`config.mk`:
```
export PLATFORM = ihp-sg13g2
export DESIGN_NAME = multicycle_ctrl_flat
export DESIGN_NICKNAME = d
export VERILOG_FILES = /design/src/rtl/multicycle_ctrl_if.sv /design/src/rtl/multicycle_ctrl.sv /design/src/flat_wrapper.sv
export SDC_FILE = /design/constraint.sdc
export NUM_CORES = 1
export LEC_CHECK = 0
export BUFFER_PORTS_ARGS = -buffer_cell sg13g2_buf_2
export CORE_MARGIN = 22
export CORE_UTILIZATION = 54
export DETAILED_ROUTE_END_ITERATION = 16
export HOLD_SLACK_MARGIN = 0.06
export PLACE_DENSITY = 0.8
export SLEW_MARGIN = 20
export SYNTH_ARGS = -nofsm -noshare
export SYNTH_HDL_FRONTEND = slang
export SYNTH_SLANG_ARGS = --single-unit
```
`constraint.sdc`:
```
create_clock -name CLK -period 1.3 [get_ports CLK]
set_clock_uncertainty 0.15 [all_clocks]
set_input_delay 0 -clock CLK [delete_from_list [all_inputs] [get_ports CLK]]
set_output_delay 0 -clock CLK [all_outputs]
set_load 0.1 [all_outputs]
```
`src/rtl/multicycle_ctrl_if.sv`:
```
// ---------------------------------------------------------------------------
// multicycle_ctrl_if
// Groups the instruction-field inputs, datapath control outputs and data
// memory handshake of the multicycle controller.
//   master : the controller (consumes EN/OPCODE/MM/STAT/MEM_RDY, drives controls)
//   slave  : the datapath / instruction register side
// Signals:
//   EN        stall control, 0 freezes the controller
//   OPCODE    instruction opcode field
//   MM        addressing-mode / condition-mask field
//   STAT      ALU status flags
//   MEM_RDY   data memory done
//   RF_WE, WB_SEL, RD_SEL, ALU_OP       register file / ALU controls
//   PC_SEL, BR_SEL, PC_WRITE, PC_RST    program counter controls
//   MEM_REQ, MEM_WE                     data memory request / write
//   HALTED, ERR, STATE                  status and debug
// ---------------------------------------------------------------------------
interface multicycle_ctrl_if #(
  parameter int OP_W = 4,
  parameter int MM_W = 4
);
  logic            EN;
  logic [OP_W-1:0] OPCODE;
  logic [MM_W-1:0] MM;
  logic [MM_W-1:0] STAT;
  logic            MEM_RDY;

  logic            RF_WE;
  logic            WB_SEL;
  logic            RD_SEL;
  logic [1:0]      ALU_OP;
  logic            PC_SEL;
  logic            BR_SEL;
  logic            PC_WRITE;
  logic            PC_RST;
  logic            MEM_REQ;
  logic            MEM_WE;
  logic            HALTED;
  logic            ERR;
  logic [2:0]      STATE;

  modport master (
    input  EN, OPCODE, MM, STAT, MEM_RDY,
    output RF_WE, WB_SEL, RD_SEL, ALU_OP, PC_SEL, BR_SEL, PC_WRITE, PC_RST,
           MEM_REQ, MEM_WE, HALTED, ERR, STATE
  );

  modport slave (
    output EN, OPCODE, MM, STAT, MEM_RDY,
    input  RF_WE, WB_SEL, RD_SEL, ALU_OP, PC_SEL, BR_SEL, PC_WRITE, PC_RST,
           MEM_REQ, MEM_WE, HALTED, ERR, STATE
  );
endinterface

```
`src/rtl/multicycle_ctrl.sv`:
```
// ---------------------------------------------------------------------------
// multicycle_ctrl
// Multicycle CPU control FSM. Decodes the instruction opcode and sequences
// FETCH / DECODE / EXECUTE / MEM / WB per opcode, driving register-file, ALU,
// PC and data-memory controls. Supports per-opcode stage skipping, a
// load/store memory handshake with timeout, a sticky HALT state, illegal
// opcode trapping and a global stall enable.
// Ports:
//   CLK    rising-edge clock
//   RST_F  asynchronous active-low reset
//   bus    multicycle_ctrl_if.master (see interface file for signal list)
// ---------------------------------------------------------------------------
module multicycle_ctrl #(
  parameter int OP_W        = 4,
  parameter int MM_W        = 4,
  parameter int IMM_MODE    = 8,
  parameter int TMO_W       = 4,
  parameter int MEM_TIMEOUT = 15
) (
  input logic                CLK,
  input logic                RST_F,
  multicycle_ctrl_if.master  bus
);

  typedef enum logic [2:0] {
    ST_START0  = 3'd0,
    ST_START1  = 3'd1,
    ST_FETCH   = 3'd2,
    ST_DECODE  = 3'd3,
    ST_EXECUTE = 3'd4,
    ST_MEM     = 3'd5,
    ST_WB      = 3'd6,
    ST_HALT    = 3'd7
  } state_e;

  localparam logic [OP_W-1:0] OP_NOOP = OP_W'(0);
  localparam logic [OP_W-1:0] OP_LOD  = OP_W'(1);
  localparam logic [OP_W-1:0] OP_STR  = OP_W'(2);
  localparam logic [OP_W-1:0] OP_BRA  = OP_W'(4);
  localparam logic [OP_W-1:0] OP_BRR  = OP_W'(5);
  localparam logic [OP_W-1:0] OP_BNE  = OP_W'(6);
  localparam logic [OP_W-1:0] OP_ALU  = OP_W'(8);
  localparam logic [OP_W-1:0] OP_HLT  = {OP_W{1'b1}};

  localparam logic [MM_W-1:0]  MM_IMM    = MM_W'(IMM_MODE);
  localparam logic [TMO_W:0]   TMO_LIMIT = (TMO_W+1)'(MEM_TIMEOUT);

  state_e            state_q, state_d;
  logic [OP_W-1:0]   op_q, op_d;
  logic [MM_W-1:0]   mm_q, mm_d;
  logic [TMO_W-1:0]  tmo_q, tmo_d;
  logic              err_q, err_d;

  logic              rf_we, wb_sel, rd_sel, pc_sel, br_sel, pc_write, pc_rst;
  logic              mem_req, mem_we, halted;
  logic [1:0]        alu_op;

  logic              in_legal;
  logic              q_imm;
  logic              br_hit;
  logic              br_taken;
  logic [TMO_W:0]    tmo_inc;
  logic              tmo_trip;

  // Opcode legality of the live instruction field, checked while in DECODE.
  always_comb begin
    unique case (bus.OPCODE)
      OP_NOOP, OP_LOD, OP_STR, OP_BRA, OP_BRR, OP_BNE, OP_ALU, OP_HLT:
        in_legal = 1'b1;
      default:
        in_legal = 1'b0;
    endcase
  end

  // Helpers on the latched instruction fields. The timeout counts the
  // current MEM cycle too, so the trap fires on the MEM_TIMEOUT-th stalled
  // cycle rather than one later.
  assign q_imm    = (mm_q == MM_IMM);
  assign br_hit   = |(mm_q & bus.STAT);
  assign br_taken = (op_q == OP_BNE) ? !br_hit : br_hit;
  assign tmo_inc  = {1'b0, tmo_q} + (TMO_W+1)'(1);
  assign tmo_trip = (MEM_TIMEOUT != 0) && (tmo_inc == TMO_LIMIT);

  // State, latched instruction fields, timeout counter and sticky error.
  always_ff @(posedge CLK or negedge RST_F) begin
    if (!RST_F) begin
      state_q <= ST_START0;
      op_q    <= '0;
      mm_q    <= '0;
      tmo_q   <= '0;
      err_q   <= 1'b0;
    end else begin
      state_q <= state_d;
      op_q    <= op_d;
      mm_q    <= mm_d;
      tmo_q   <= tmo_d;
      err_q   <= err_d;
    end
  end

  // Next-state and output decode. All outputs depend only on present state,
  // latched fields and STAT, except RD_SEL in DECODE which previews the live
  // opcode so the immediate operand is selected one cycle early.
  always_comb begin
    state_d  = state_q;
    op_d     = op_q;
    mm_d     = mm_q;
    tmo_d    = tmo_q;
    err_d    = err_q;
    rf_we    = 1'b0;
    wb_sel   = 1'b0;
    rd_sel   = 1'b0;
    alu_op   = 2'b00;
    pc_sel   = 1'b0;
    br_sel   = 1'b0;
    pc_write = 1'b0;
    pc_rst   = 1'b0;
    mem_req  = 1'b0;
    mem_we   = 1'b0;
    halted   = 1'b0;

    unique case (state_q)
      ST_START0: begin
        pc_rst  = 1'b1;
        state_d = ST_START1;
      end

      ST_START1: begin
        pc_rst  = 1'b1;
        state_d = ST_FETCH;
      end

      ST_FETCH: begin
        pc_write = 1'b1;
        state_d  = ST_DECODE;
      end

      ST_DECODE: begin
        rd_sel = (bus.OPCODE == OP_ALU) && (bus.MM == MM_IMM);
        op_d   = bus.OPCODE;
        mm_d   = bus.MM;
        if (bus.OPCODE == OP_NOOP) begin
          state_d = ST_FETCH;
        end else if (bus.OPCODE == OP_HLT) begin
          state_d = ST_HALT;
        end else if (!in_legal) begin
          state_d = ST_HALT;
          err_d   = 1'b1;
        end else begin
          state_d = ST_EXECUTE;
        end
      end

      ST_EXECUTE: begin
        if (op_q == OP_ALU) begin
          alu_op  = q_imm ? 2'b01 : 2'b00;
          rd_sel  = q_imm;
          state_d = ST_WB;
        end else if ((op_q == OP_LOD) || (op_q == OP_STR)) begin
          alu_op  = 2'b01;
          rd_sel  = 1'b1;
          tmo_d   = '0;
          state_d = ST_MEM;
        end else if ((op_q == OP_BRA) || (op_q == OP_BRR) || (op_q == OP_BNE)) begin
          alu_op   = 2'b10;
          pc_sel   = br_taken;
          pc_write = br_taken;
          br_sel   = br_taken && (op_q != OP_BRR);
          state_d  = ST_FETCH;
        end else begin
          // Only reachable if the latched opcode is corrupted; trap it.
          state_d = ST_HALT;
          err_d   = 1'b1;
        end
      end

      ST_MEM: begin
        mem_req = 1'b1;
        mem_we  = (op_q == OP_STR);
        alu_op  = 2'b01;
        rd_sel  = 1'b1;
        if (bus.MEM_RDY) begin
          state_d = (op_q == OP_LOD) ? ST_WB : ST_FETCH;
        end else if (tmo_trip) begin
          state_d = ST_HALT;
          err_d   = 1'b1;
        end else if (!(&tmo_q)) begin
          tmo_d = tmo_inc[TMO_W-1:0];
        end
      end

      ST_WB: begin
        rf_we = 1'b1;
        if (op_q == OP_LOD) begin
          wb_sel = 1'b1;
          alu_op = 2'b01;
          rd_sel = 1'b1;
        end else begin
          alu_op = q_imm ? 2'b01 : 2'b00;
          rd_sel = q_imm;
        end
        state_d = ST_FETCH;
      end

      ST_HALT: begin
        halted = 1'b1;
      end

      default: begin
        state_d = ST_START0;
      end
    endcase

    // Stall: freeze all state and suppress every write/request strobe.
    if (!bus.EN) begin
      state_d  = state_q;
      op_d     = op_q;
      mm_d     = mm_q;
      tmo_d    = tmo_q;
      err_d    = err_q;
      rf_we    = 1'b0;
      pc_write = 1'b0;
      mem_req  = 1'b0;
      mem_we   = 1'b0;
    end
  end

  assign bus.RF_WE    = rf_we;
  assign bus.WB_SEL   = wb_sel;
  assign bus.RD_SEL   = rd_sel;
  assign bus.ALU_OP   = alu_op;
  assign bus.PC_SEL   = pc_sel;
  assign bus.BR_SEL   = br_sel;
  assign bus.PC_WRITE = pc_write;
  assign bus.PC_RST   = pc_rst;
  assign bus.MEM_REQ  = mem_req;
  assign bus.MEM_WE   = mem_we;
  assign bus.HALTED   = halted;
  assign bus.ERR      = err_q;
  assign bus.STATE    = state_q;

endmodule

```
`src/flat_wrapper.sv`:
```
// flat-port wrapper written by rule: the top's interface ports become plain ports
module multicycle_ctrl_flat 
#(
  parameter int OP_W        = 4,
  parameter int MM_W        = 4,
  parameter int IMM_MODE    = 8,
  parameter int TMO_W       = 4,
  parameter int MEM_TIMEOUT = 15
)
  (CLK, RST_F, bus_EN, bus_OPCODE, bus_MM, bus_STAT, bus_MEM_RDY, bus_RF_WE, bus_WB_SEL, bus_RD_SEL, bus_ALU_OP, bus_PC_SEL, bus_BR_SEL, bus_PC_WRITE, bus_PC_RST, bus_MEM_REQ, bus_MEM_WE, bus_HALTED, bus_ERR, bus_STATE);
  multicycle_ctrl_if #(.OP_W(OP_W), .MM_W(MM_W)) bus_i ();
  input logic CLK;
  input logic RST_F;
  input wire logic [$bits(bus_i.EN)-1:0] bus_EN;
  input wire logic [$bits(bus_i.OPCODE)-1:0] bus_OPCODE;
  input wire logic [$bits(bus_i.MM)-1:0] bus_MM;
  input wire logic [$bits(bus_i.STAT)-1:0] bus_STAT;
  input wire logic [$bits(bus_i.MEM_RDY)-1:0] bus_MEM_RDY;
  output wire logic [$bits(bus_i.RF_WE)-1:0] bus_RF_WE;
  output wire logic [$bits(bus_i.WB_SEL)-1:0] bus_WB_SEL;
  output wire logic [$bits(bus_i.RD_SEL)-1:0] bus_RD_SEL;
  output wire logic [$bits(bus_i.ALU_OP)-1:0] bus_ALU_OP;
  output wire logic [$bits(bus_i.PC_SEL)-1:0] bus_PC_SEL;
  output wire logic [$bits(bus_i.BR_SEL)-1:0] bus_BR_SEL;
  output wire logic [$bits(bus_i.PC_WRITE)-1:0] bus_PC_WRITE;
  output wire logic [$bits(bus_i.PC_RST)-1:0] bus_PC_RST;
  output wire logic [$bits(bus_i.MEM_REQ)-1:0] bus_MEM_REQ;
  output wire logic [$bits(bus_i.MEM_WE)-1:0] bus_MEM_WE;
  output wire logic [$bits(bus_i.HALTED)-1:0] bus_HALTED;
  output wire logic [$bits(bus_i.ERR)-1:0] bus_ERR;
  output wire logic [$bits(bus_i.STATE)-1:0] bus_STATE;
  assign bus_i.EN = bus_EN;
  assign bus_i.OPCODE = bus_OPCODE;
  assign bus_i.MM = bus_MM;
  assign bus_i.STAT = bus_STAT;
  assign bus_i.MEM_RDY = bus_MEM_RDY;
  assign bus_RF_WE = bus_i.RF_WE;
  assign bus_WB_SEL = bus_i.WB_SEL;
  assign bus_RD_SEL = bus_i.RD_SEL;
  assign bus_ALU_OP = bus_i.ALU_OP;
  assign bus_PC_SEL = bus_i.PC_SEL;
  assign bus_BR_SEL = bus_i.BR_SEL;
  assign bus_PC_WRITE = bus_i.PC_WRITE;
  assign bus_PC_RST = bus_i.PC_RST;
  assign bus_MEM_REQ = bus_i.MEM_REQ;
  assign bus_MEM_WE = bus_i.MEM_WE;
  assign bus_HALTED = bus_i.HALTED;
  assign bus_ERR = bus_i.ERR;
  assign bus_STATE = bus_i.STATE;
  multicycle_ctrl #(.OP_W(OP_W), .MM_W(MM_W), .IMM_MODE(IMM_MODE), .TMO_W(TMO_W), .MEM_TIMEOUT(MEM_TIMEOUT)) u_core (.CLK(CLK), .RST_F(RST_F), .bus(bus_i));
endmodule
```
# After elaboration in Yosys (flattened, before gate mapping)

Memories as Yosys holds them, arrays and structs flattened.
Index checks and enable logic that the tools add are counted.
W data, S select, Z words.

Register bits: 16
Latch bits: 0
Bits in writable memories: 0
Bits in read-only memories: 16
Input bits: 16
Output and inout port bits: 16
Logic and storage cells: 114
Memories: 1

Add/subtract/negate cells: 1
$mul: 0
Div/mod/pow operators: 0
Magnitude comparators: 0
Eq/ne operators: 31
Shifts and indexed selects: 0
Mux-type cells: 56
Bitwise gates (word level): 1
Reductions and logical operators: 19

Memory list:

| memory           | depth | width | rd ports | clocked after Yosys merged registers in | wr ports | RTL line              | text |
|---|---|---|---|---|---|---|---|
| (name not given) | 16    | 1     | 1        | 0                                       | 0        | multicycle_ctrl.sv:67 | `unique case (bus.OPCODE)` |

Operators by type and width:

| kind                  | number |
|---|---|
| $mux W1               | 32 |
| $mux W3               | 8 |
| $eq A4 B4 Y1 const B  | 5 |
| $mux W4               | 5 |
| $ne A2 B2 Y1 const B  | 9 |
| $pmux W3 S6           | 1 |
| $eq A3 B3 Y1 const B  | 4 |
| $eq A4 B3 Y1 const B  | 3 |
| $mux W2               | 5 |
| $reduce_and A10 Y1    | 1 |
| $pmux W4 S2           | 1 |
| $reduce_and A7 Y1     | 1 |
| $eq A3 B2 Y1 const B  | 2 |
| $pmux W2 S3           | 1 |
| $reduce_bool A6 Y1    | 1 |
| $add A4 B1 Y5 const B | 1 |
| $eq A5 B4 Y1 const B  | 1 |
| $and A4 B4 Y4         | 1 |
| $eq A4 B1 Y1 const B  | 1 |
| $eq A4 B2 Y1 const B  | 1 |
| $logic_not A4 Y1      | 1 |
| $ne A2 B1 Y1 const B  | 2 |
| $ne A4 B3 Y1 const B  | 1 |
| $pmux W1 S4           | 1 |
| 15 further kinds      | 19 |

# Logic depth before layout (Yosys ltp)

Gate-level depths: netlist (run 1).

Depth in word-level cells: 9
Depth in mapped cells: 5

# Worst setup path after synthesis (run 1)

No wires, ideal clock.

Path type: register -> output
Start point: register u_core.state_q[2] (netlist: u_core.bus.STATE[2])
End point: output bus_RF_WE
Arrival: 2.127 ns
Path slack: -0.977 ns
Stages on the path, launching flop included: 4
Buffers on the path: 1
Cell sequence: dfrbpq_1 > buf_1 > inv_1 > nor4_1

Longest elaborated chain between the ends: 3

Ends and longest elaborated chain:

| item                     | RTL line               | text |
|---|---|---|
| start: declaration       | multicycle_ctrl.sv:48  | `state_e state_q, state_d;` |
| start signal: assignment | multicycle_ctrl.sv:93  | `state_q <= state_d;` |
| $eq A3 B3 Y1             | multicycle_ctrl.sv:122 | `unique case (state_q)` |
| $mux W1                  | multicycle_ctrl.sv:122 |  |
| $mux W1                  | multicycle_ctrl.sv:215 | `if (!bus.EN) begin` |
| end: declaration         | flat_wrapper.sv:19     | `output wire logic [$bits(bus_i.RF_WE)-1:0] bus_RF_WE;` |

No other way between the ends.

# Worst setup path in the final report (run 1)

Start point: register u_core.op_q[0]
End point: output bus_RD_SEL

Longest elaborated chain between the ends: 5
Elaborated cells between the ends (all ways): 8
Classes of those cells: eq/ne (3); mux (4); reduce/logical (1)

Ends and longest elaborated chain:

| item                                         | RTL line                                       | text |
|---|---|---|
| start: declaration                           | multicycle_ctrl.sv:49                          | `logic [OP_W-1:0] op_q, op_d;` |
| start signal: assignment                     | multicycle_ctrl.sv:94                          | `op_q <= op_d;` |
| $eq A4 B1 Y1 or $eq A4 B2 Y1 (tied branches) | multicycle_ctrl.sv:159, multicycle_ctrl.sv:194 |  |
| $logic_or A1 B1 Y1                           | multicycle_ctrl.sv:159                         | `end else if ((op_q == OP_LOD) \|\| (op_q == OP_STR)) begin` |
| $mux W1                                      | multicycle_ctrl.sv:159                         |  |
| $mux W1                                      | multicycle_ctrl.sv:155                         | `if (op_q == OP_ALU) begin` |
| $pmux W1 S4 (*)                              | multicycle_ctrl.sv:122                         |  |
| end: declaration                             | flat_wrapper.sv:21                             | `output wire logic [$bits(bus_i.RD_SEL)-1:0] bus_RD_SEL;` |

Mark *: on every way between the ends. The rest lies on a longest branch, timed or not.

==> reports/summary.txt, run 1 <==
Setup violation total in the final timing report - 1
Maximum clock rate - 760.7 MHz
Max_cap viols - 0
Share of layout cells above drive strength 1 - 28.13%
Via count - 1523
# diodes - 0
Metal2 usage - 18.93%
Root Buffer Master - buf_2
Fin util - 80.34%
Worst path bufs/invs - 1
#FFs+latches synth - 16
Unrepaired setup endpoints after global routing - true
Total Routing Usage GR - 6.940%
DRT iter0 DRCs - 190
Synthesized cell area - 0.002159 mm^2
Yosys cell types - 26
Slowest cell on the critical path - dfrbpq_2
# Taps - 0
Rel. slew slack - 90.01%
Clock-pin slew of the registers on the worst-case setup and hold paths - 0.06 ns
Antenna violations before repair - 0
Fillcell total - 135
Primary FF master, synth - dfrbpq_1
Vias/cell - 6.799
Final Power - 2.966 mW
Cells after DPL - 196
Detail Route Metal3 WL - 2404 um
Grt Metal3 use - 10.04%
Power Dens Cells - 970.7 mW/mm^2
# clock sinks - 16
Yosys warnings - 1
Final ANT Viol Nets - 0
Status - finished, violations left
Grt peak-use layer - Metal2
CP Class - flop to primary output
DIE AREA - 0.01150 mm^2
Largest net degree at the start of global routing - 9
First-pass GRT wire length - 8409 um
Critical Path RT - 1.15 ns
Max VDD drop - 13.84 mV
Grt ovf - 0
Total Wirelength - 5900 um
Boundary Pins - 32
Synth Net Count - 171
FP Rows - 16
Most frequent cells in the layout - 33 x buf_2, 22 x buf_1, 15 x o21ai_1
Metal4 layer usage reported by global route - 0%
Setup crit end kind - primary output
Drt drc - 0
WP data arrival - 1.16 ns
Violated checks - negative setup slack
Max-fanout violation count - 0
Storage element area - 794.7 um^2
Nets - 239
CP top delay family - flip-flops
Detailed placer's ending HPWL - 4036 um
Core Footprint - 0.003803 mm^2
TritonRoute pass-1 iters - 4
Commonest non-fill, non-tap cell in the layout - buf_2
Final period util - 101.1%
Pleak - 78.31 nW
Design area - 0.003055 mm^2
Wire per inst - 26.34 um
Crit path launch type - flop
CTS max path bufs - 2
Die width - 107.2 um
Post-Syn Instances - 155
Worst path max stage delay - 0.24 ns
Starting density of the core - 56.77%
Least-Margin Pin Slew - 0.2506 ns
Routability cong. - 0.5048
Crit path max fanout - 7
Tmin final - 1.315 ns
Crit-path cells - xor2_1 -> nand2_2 -> and3_1 -> o21ai_1 -> buf_8
Fin cells - 224
Height of the die - 107.2 um
Hold Violations, Final - 0
Hold crit path type - flop to flop
WL Metal2 - 2807 um
Share of the yosys chip area belonging to registers - 36.31%
H-tree lvl count - 2
Area grow syn2layout - 41.51%
Vias in the first global route - 1370
Metal4 Wirelength - 635 um
Setup ws final - -0.01455 ns
Placed cell areas - 0.002662 mm^2
Total CTS buffers - 5
IO Port Bufs - 31
Avg Inst Size Synth - 13.93 um^2
Setup TNS Final - -0.01455 ns
Multi-input logic area - 0.001339 mm^2
Max-slew violations - 0
CTS tree - done
Clock latency on the worst-skew pair - 0.19 ns
==> kinds of logic (layout without fill, tap and decap cells) <==
logic type / after synthesis / after routing / share of synthesized area (%)
buffers and inverters: 15 / 84 / 4.286
xor gates and xnor gates: 1 / 1 / 0.6723
AOI/OAI and AO/OA: 34 / 34 / 16.46
and+or+nand+nor: 81 / 81 / 35.55
muxes: 8 / 8 / 6.723
DFF: 16 / 16 / 36.31
==> through the flow <==
step                      setup WS (ns)  hold slack, ns
after floorplan                 -0.2326        -0.05299
after global placement           0.1292         0.04210
after detailed placement        0.07380         0.04259
after CTS                       0.01371          0.1940
after global routing           -0.09441          0.1899
final                          -0.01455          0.1944
==> cell type report <==
type | count | share of cell area [%]
flip-flops and latches | 16 | 26.01
inverters | 11 | 2.019
clock buffers | 8 | 2.197
multi-input cells | 124 | 43.82
repair buffers | 65 | 25.95
==> final timing paths <==
path | start | endpoint | slack (ns) | depth (start not counted)
setup / recovery | u_core.op_q[0]$_DFFE_PN0P_ | bus_RD_SEL | -0.01 | 5
min in group asynchronous | RST_F | u_core.bus.STATE[1]$_DFFE_PN0P_ | 0.21 | 2
hold reg to reg | u_core.bus.ERR$_DFFE_PN0P_ | u_core.bus.ERR$_DFFE_PN0P_ | 0.19 | 2
max in group asynchronous | RST_F | u_core.op_q[1]$_DFFE_PN0P_ | 0.48 | 3
setup reg to reg | u_core.op_q[0]$_DFFE_PN0P_ | u_core.tmo_q[0]$_DFFE_PN0P_ | 0.02 | 5
hold / removal | u_core.bus.ERR$_DFFE_PN0P_ | u_core.bus.ERR$_DFFE_PN0P_ | 0.19 | 2
==> worst min-delay path, cell delays in order (launching register included) <==
cell	delay [ns]
dfrbpq_1	0.21
inv_1	0.04
a221oi_1	0.06
==> synth_stat cells, types with 5 or more instances <==
library cell | count | share of area [%]
and2_1 | 6 | 2.5
nand3_1 | 11 | 4.6
dfrbpq_1 | 16 | 36
nor2_1 | 16 | 5.4
o21ai_1 | 15 | 6.3
nor2b_1 | 8 | 3.4
a21oi_1 | 6 | 2.5
a22oi_1 | 5 | 2.5
nand2_1 | 8 | 2.7
nor3_1 | 5 | 2.1
a221oi_1 | 5 | 3.4
inv_1 | 11 | 2.8
mux2_1 | 8 | 6.7
==> power by group <==
part	internal, mW	switching (mW)
logic	0.576	0.979
registers	0.980	0.204
clock network	0.102	0.124
==> registers in the layout, summed over array words and instances (netlist names) <==
register and flops:
u_core.mm_q 4, u_core.op_q 4, u_core.tmo_q 4, u_core.bus.STATE 3, u_core.bus.ERR 1
==> layer usage <==
metal   part of all wire [%]  up-vias
Metal4                    11        9
Metal3                    41      111
Metal1                     -      712
Metal2                    48      691
Metal5                  0.88        -
==> what timing repair did <==
action,CTS,global route
endpoints found under the hold margin,18,0
setup buffers,0,9
pin swaps,0,8
gates resized for setup,9,8
setup endpoints to repair,3,11
hold buffers,11,0
Note: power is estimated with default switching activity, not from simulation.
==> run 2, diff against run 1 <==
Clock period 1.3 ns to 1.25 ns, I/O delays scaled along.
==> reports/summary.txt, run 2 (synthesized netlist as in run 1, its figures left out) <==
Status - finished, violations left
Violated checks - negative setup slack
Metal2 usage - 23.98% (+5.1 points)
Grt peak-use layer - Metal2
Crit path launch type - flop
Cells after DPL - 198 (+1.0%)
Least-Margin Pin Slew - 0.2593 ns (+0.008697 ns)
Area grow syn2layout - 53.36%
Routability cong. - 0.5047 (about the same)
Setup crit end kind - primary output
WP data arrival - 1.22 ns (+0.06 ns)
Vias/cell - 7.304 (+7.4%)
Worst-case reg-to-reg path depth - 7 (+2)
Pleak - 68.67 nW (-12%)
Core Footprint - 0.003803 mm^2 (unchanged)
Reg2Reg Setup Slack - -0.11 ns (-0.13 ns)
Max-slew violations - 0 (unchanged)
Clock latency on the worst-skew pair - 0.21 ns (+0.02 ns)
CTS tree - done
Final Power - 3.422 mW (+15%)
CTS max path bufs - 2 (unchanged)
Metal4 layer usage reported by global route - 1.888% (+1.9 points)
Fillcell total - 116 (-14%)
Critical Path RT - 1.10 ns (-0.05 ns)
Vias in the first global route - 1517 (+11%)
Crit path max fanout - 4 (-3)
Hold crit path type - primary input to async pin
# Taps - 0 (unchanged)
First-pass GRT wire length - 10320 um (+23%)
Grt Metal3 use - 10.66% (+0.62 points)
TritonRoute pass-1 iters - 4 (unchanged)
Max-fanout violation count - 0 (unchanged)
# clock sinks - 16 (unchanged)
Nets - 255 (+6.7%)
Placed cell areas - 0.002725 mm^2 (+2.4%)
Antenna violations before repair - 0 (unchanged)
Commonest non-fill, non-tap cell in the layout - buf_1
# diodes - 0 (unchanged)
Detailed placer's ending HPWL - 4357 um (+8.0%)
Setup violation total in the final timing report - 10 (+9)
Origin of the critical flop-to-flop path - u_core.bus.STATE[1]$_DFFE_PN0P_
Height of the die - 107.2 um (unchanged)
Hold Violations, Final - 0 (unchanged)
Max_cap viols - 0 (unchanged)
Most frequent cells in the layout - 35 x buf_1, 32 x buf_2, 15 x o21ai_1
Total Wirelength - 7856 um (+33%)
Total CTS buffers - 5 (unchanged)
Wire per inst - 32.73 um (+24%)
Power Dens Cells - 1033 mW/mm^2 (+6.5%)
Grt ovf - 0 (unchanged)
H-tree lvl count - 2 (unchanged)
Design area - 0.003311 mm^2 (+8.4%)
Largest net degree at the start of global routing - 9 (unchanged)
CP Class - flop to primary output
Die width - 107.2 um (unchanged)
Share of layout cells above drive strength 1 - 33.75% (+5.6 points)
Tmin final - 1.373 ns
Max VDD drop - 18.23 mV (+32%)
Drt drc - 0 (unchanged)
Starting density of the core - 56.77% (unchanged)
Fin cells - 240 (+7.1%)
Fin util - 87.07% (+6.7 points)
Largest regs - u_core.mm_q x4, u_core.op_q x4, u_core.tmo_q x4
DRT iter0 DRCs - 267 (+41%)
R2r endpoint - u_core.tmo_q[2]$_DFFE_PN0P_
Root Buffer Master - buf_2
Rel. slew slack - 89.66% (-0.35 points)
Unrepaired setup endpoints after global routing - true
IO Port Bufs - 31 (unchanged)
Clock-pin slew of the registers on the worst-case setup and hold paths - 0.07 ns (about the same)
DIE AREA - 0.01150 mm^2 (unchanged)
FP Rows - 16 (unchanged)
Boundary Pins - 32 (unchanged)
Total Routing Usage GR - 8.600% (+1.7 points)
Final period util - 109.8%
Setup ws final - -0.1227 ns (-0.1082 ns)
Final ANT Viol Nets - 0 (unchanged)
Via count - 1753 (+15%)
Maximum clock rate - 728.5 MHz
==> run 2: changes by cell type in the layout (fill, tap and decap cells not counted), moves of 2 or more <==
cell / before / now
nor2_2: 5 / 7
buf_8: 3 / 7
dfrbpq_1: 10 / 5
nor2b_1: 5 / 2
inv_1: 10 / 8
nor2_1: 12 / 10
dfrbpq_2: 6 / 11
inv_2: 1 / 3
nor2b_2: 3 / 6
buf_1: 22 / 35
==> run 2: how the worst max path moves through the flow <==
| stage | start | end | slack [ns] |
|---|---|---|---|
| after detailed placement | u_core.op_q[0]$_DFFE_PN0P_ | u_core.tmo_q[1]$_DFFE_PN0P_ | 0.06 |
| after global placement | u_core.op_q[0]$_DFFE_PN0P_ | u_core.tmo_q[1]$_DFFE_PN0P_ | 0.12 |
| after floorplan | u_core.bus.STATE[0]$_DFFE_PN0P_ | bus_MEM_WE | -0.28 |
| final | u_core.op_q[1]$_DFFE_PN0P_ | bus_RD_SEL | -0.12 |
| after CTS | u_core.op_q[1]$_DFFE_PN0P_ | bus_PC_WRITE | -0.01 |
| after global routing | u_core.bus.STATE[1]$_DFFE_PN0P_ | u_core.tmo_q[2]$_DFFE_PN0P_ | -0.18 |
==> run 2: worst max-delay path: stages, from the launching register on <==
cell      delay, ns
dfrbpq_2       0.22
buf_8          0.09
nor2b_2        0.08
a221oi_1       0.10
nand3b_1       0.18
o21ai_1        0.19
buf_8          0.16
==> run 2: cell type report <==
cell class / instances / area [um^2] / share of cell area, %
clock buffers: 8 / 67.13 / 2.027
inverters: 11 / 65.32 / 1.973
multi-input cells: 124 / 1372 / 41.42
flip-flops and latches: 16 / 803.8 / 24.27
repair buffers: 81 / 1003 / 30.30
==> run 2: repair_timing <==
item | 4_1_cts | 5_1_grt
setup buffers | 8 | 15
resized for setup | 16 | 24
endpoints found under the hold margin | 18 | 0
setup endpoints to repair | 6 | 13
pin swaps | 7 | 19
hold buffers | 11 | 0
==> run 2: routing by layer <==
layer	share of wire, %	wire [um]
Metal3	36	2853
Metal2	47	3697
Metal4	16	1252
Metal5	0.67	53
==> run 2: power by group <==
part           internal [mW]  switching [mW]
combinational          0.725            1.20
sequential              1.03           0.216
clock                  0.106           0.142
total                   1.87            1.56
==> run 2: per-stage QoR <==
stage                     hold WS (ns)  setup TNS (ns)  setup slack (ns)
after floorplan               -0.05299          -1.065           -0.2826
final                           0.1904         -0.8046           -0.1227
after CTS                       0.1927        -0.02051          -0.01040
after global placement         0.04258               0            0.1178
after detailed placement       0.04401               0           0.05514
after global routing            0.1940          -1.365           -0.1751
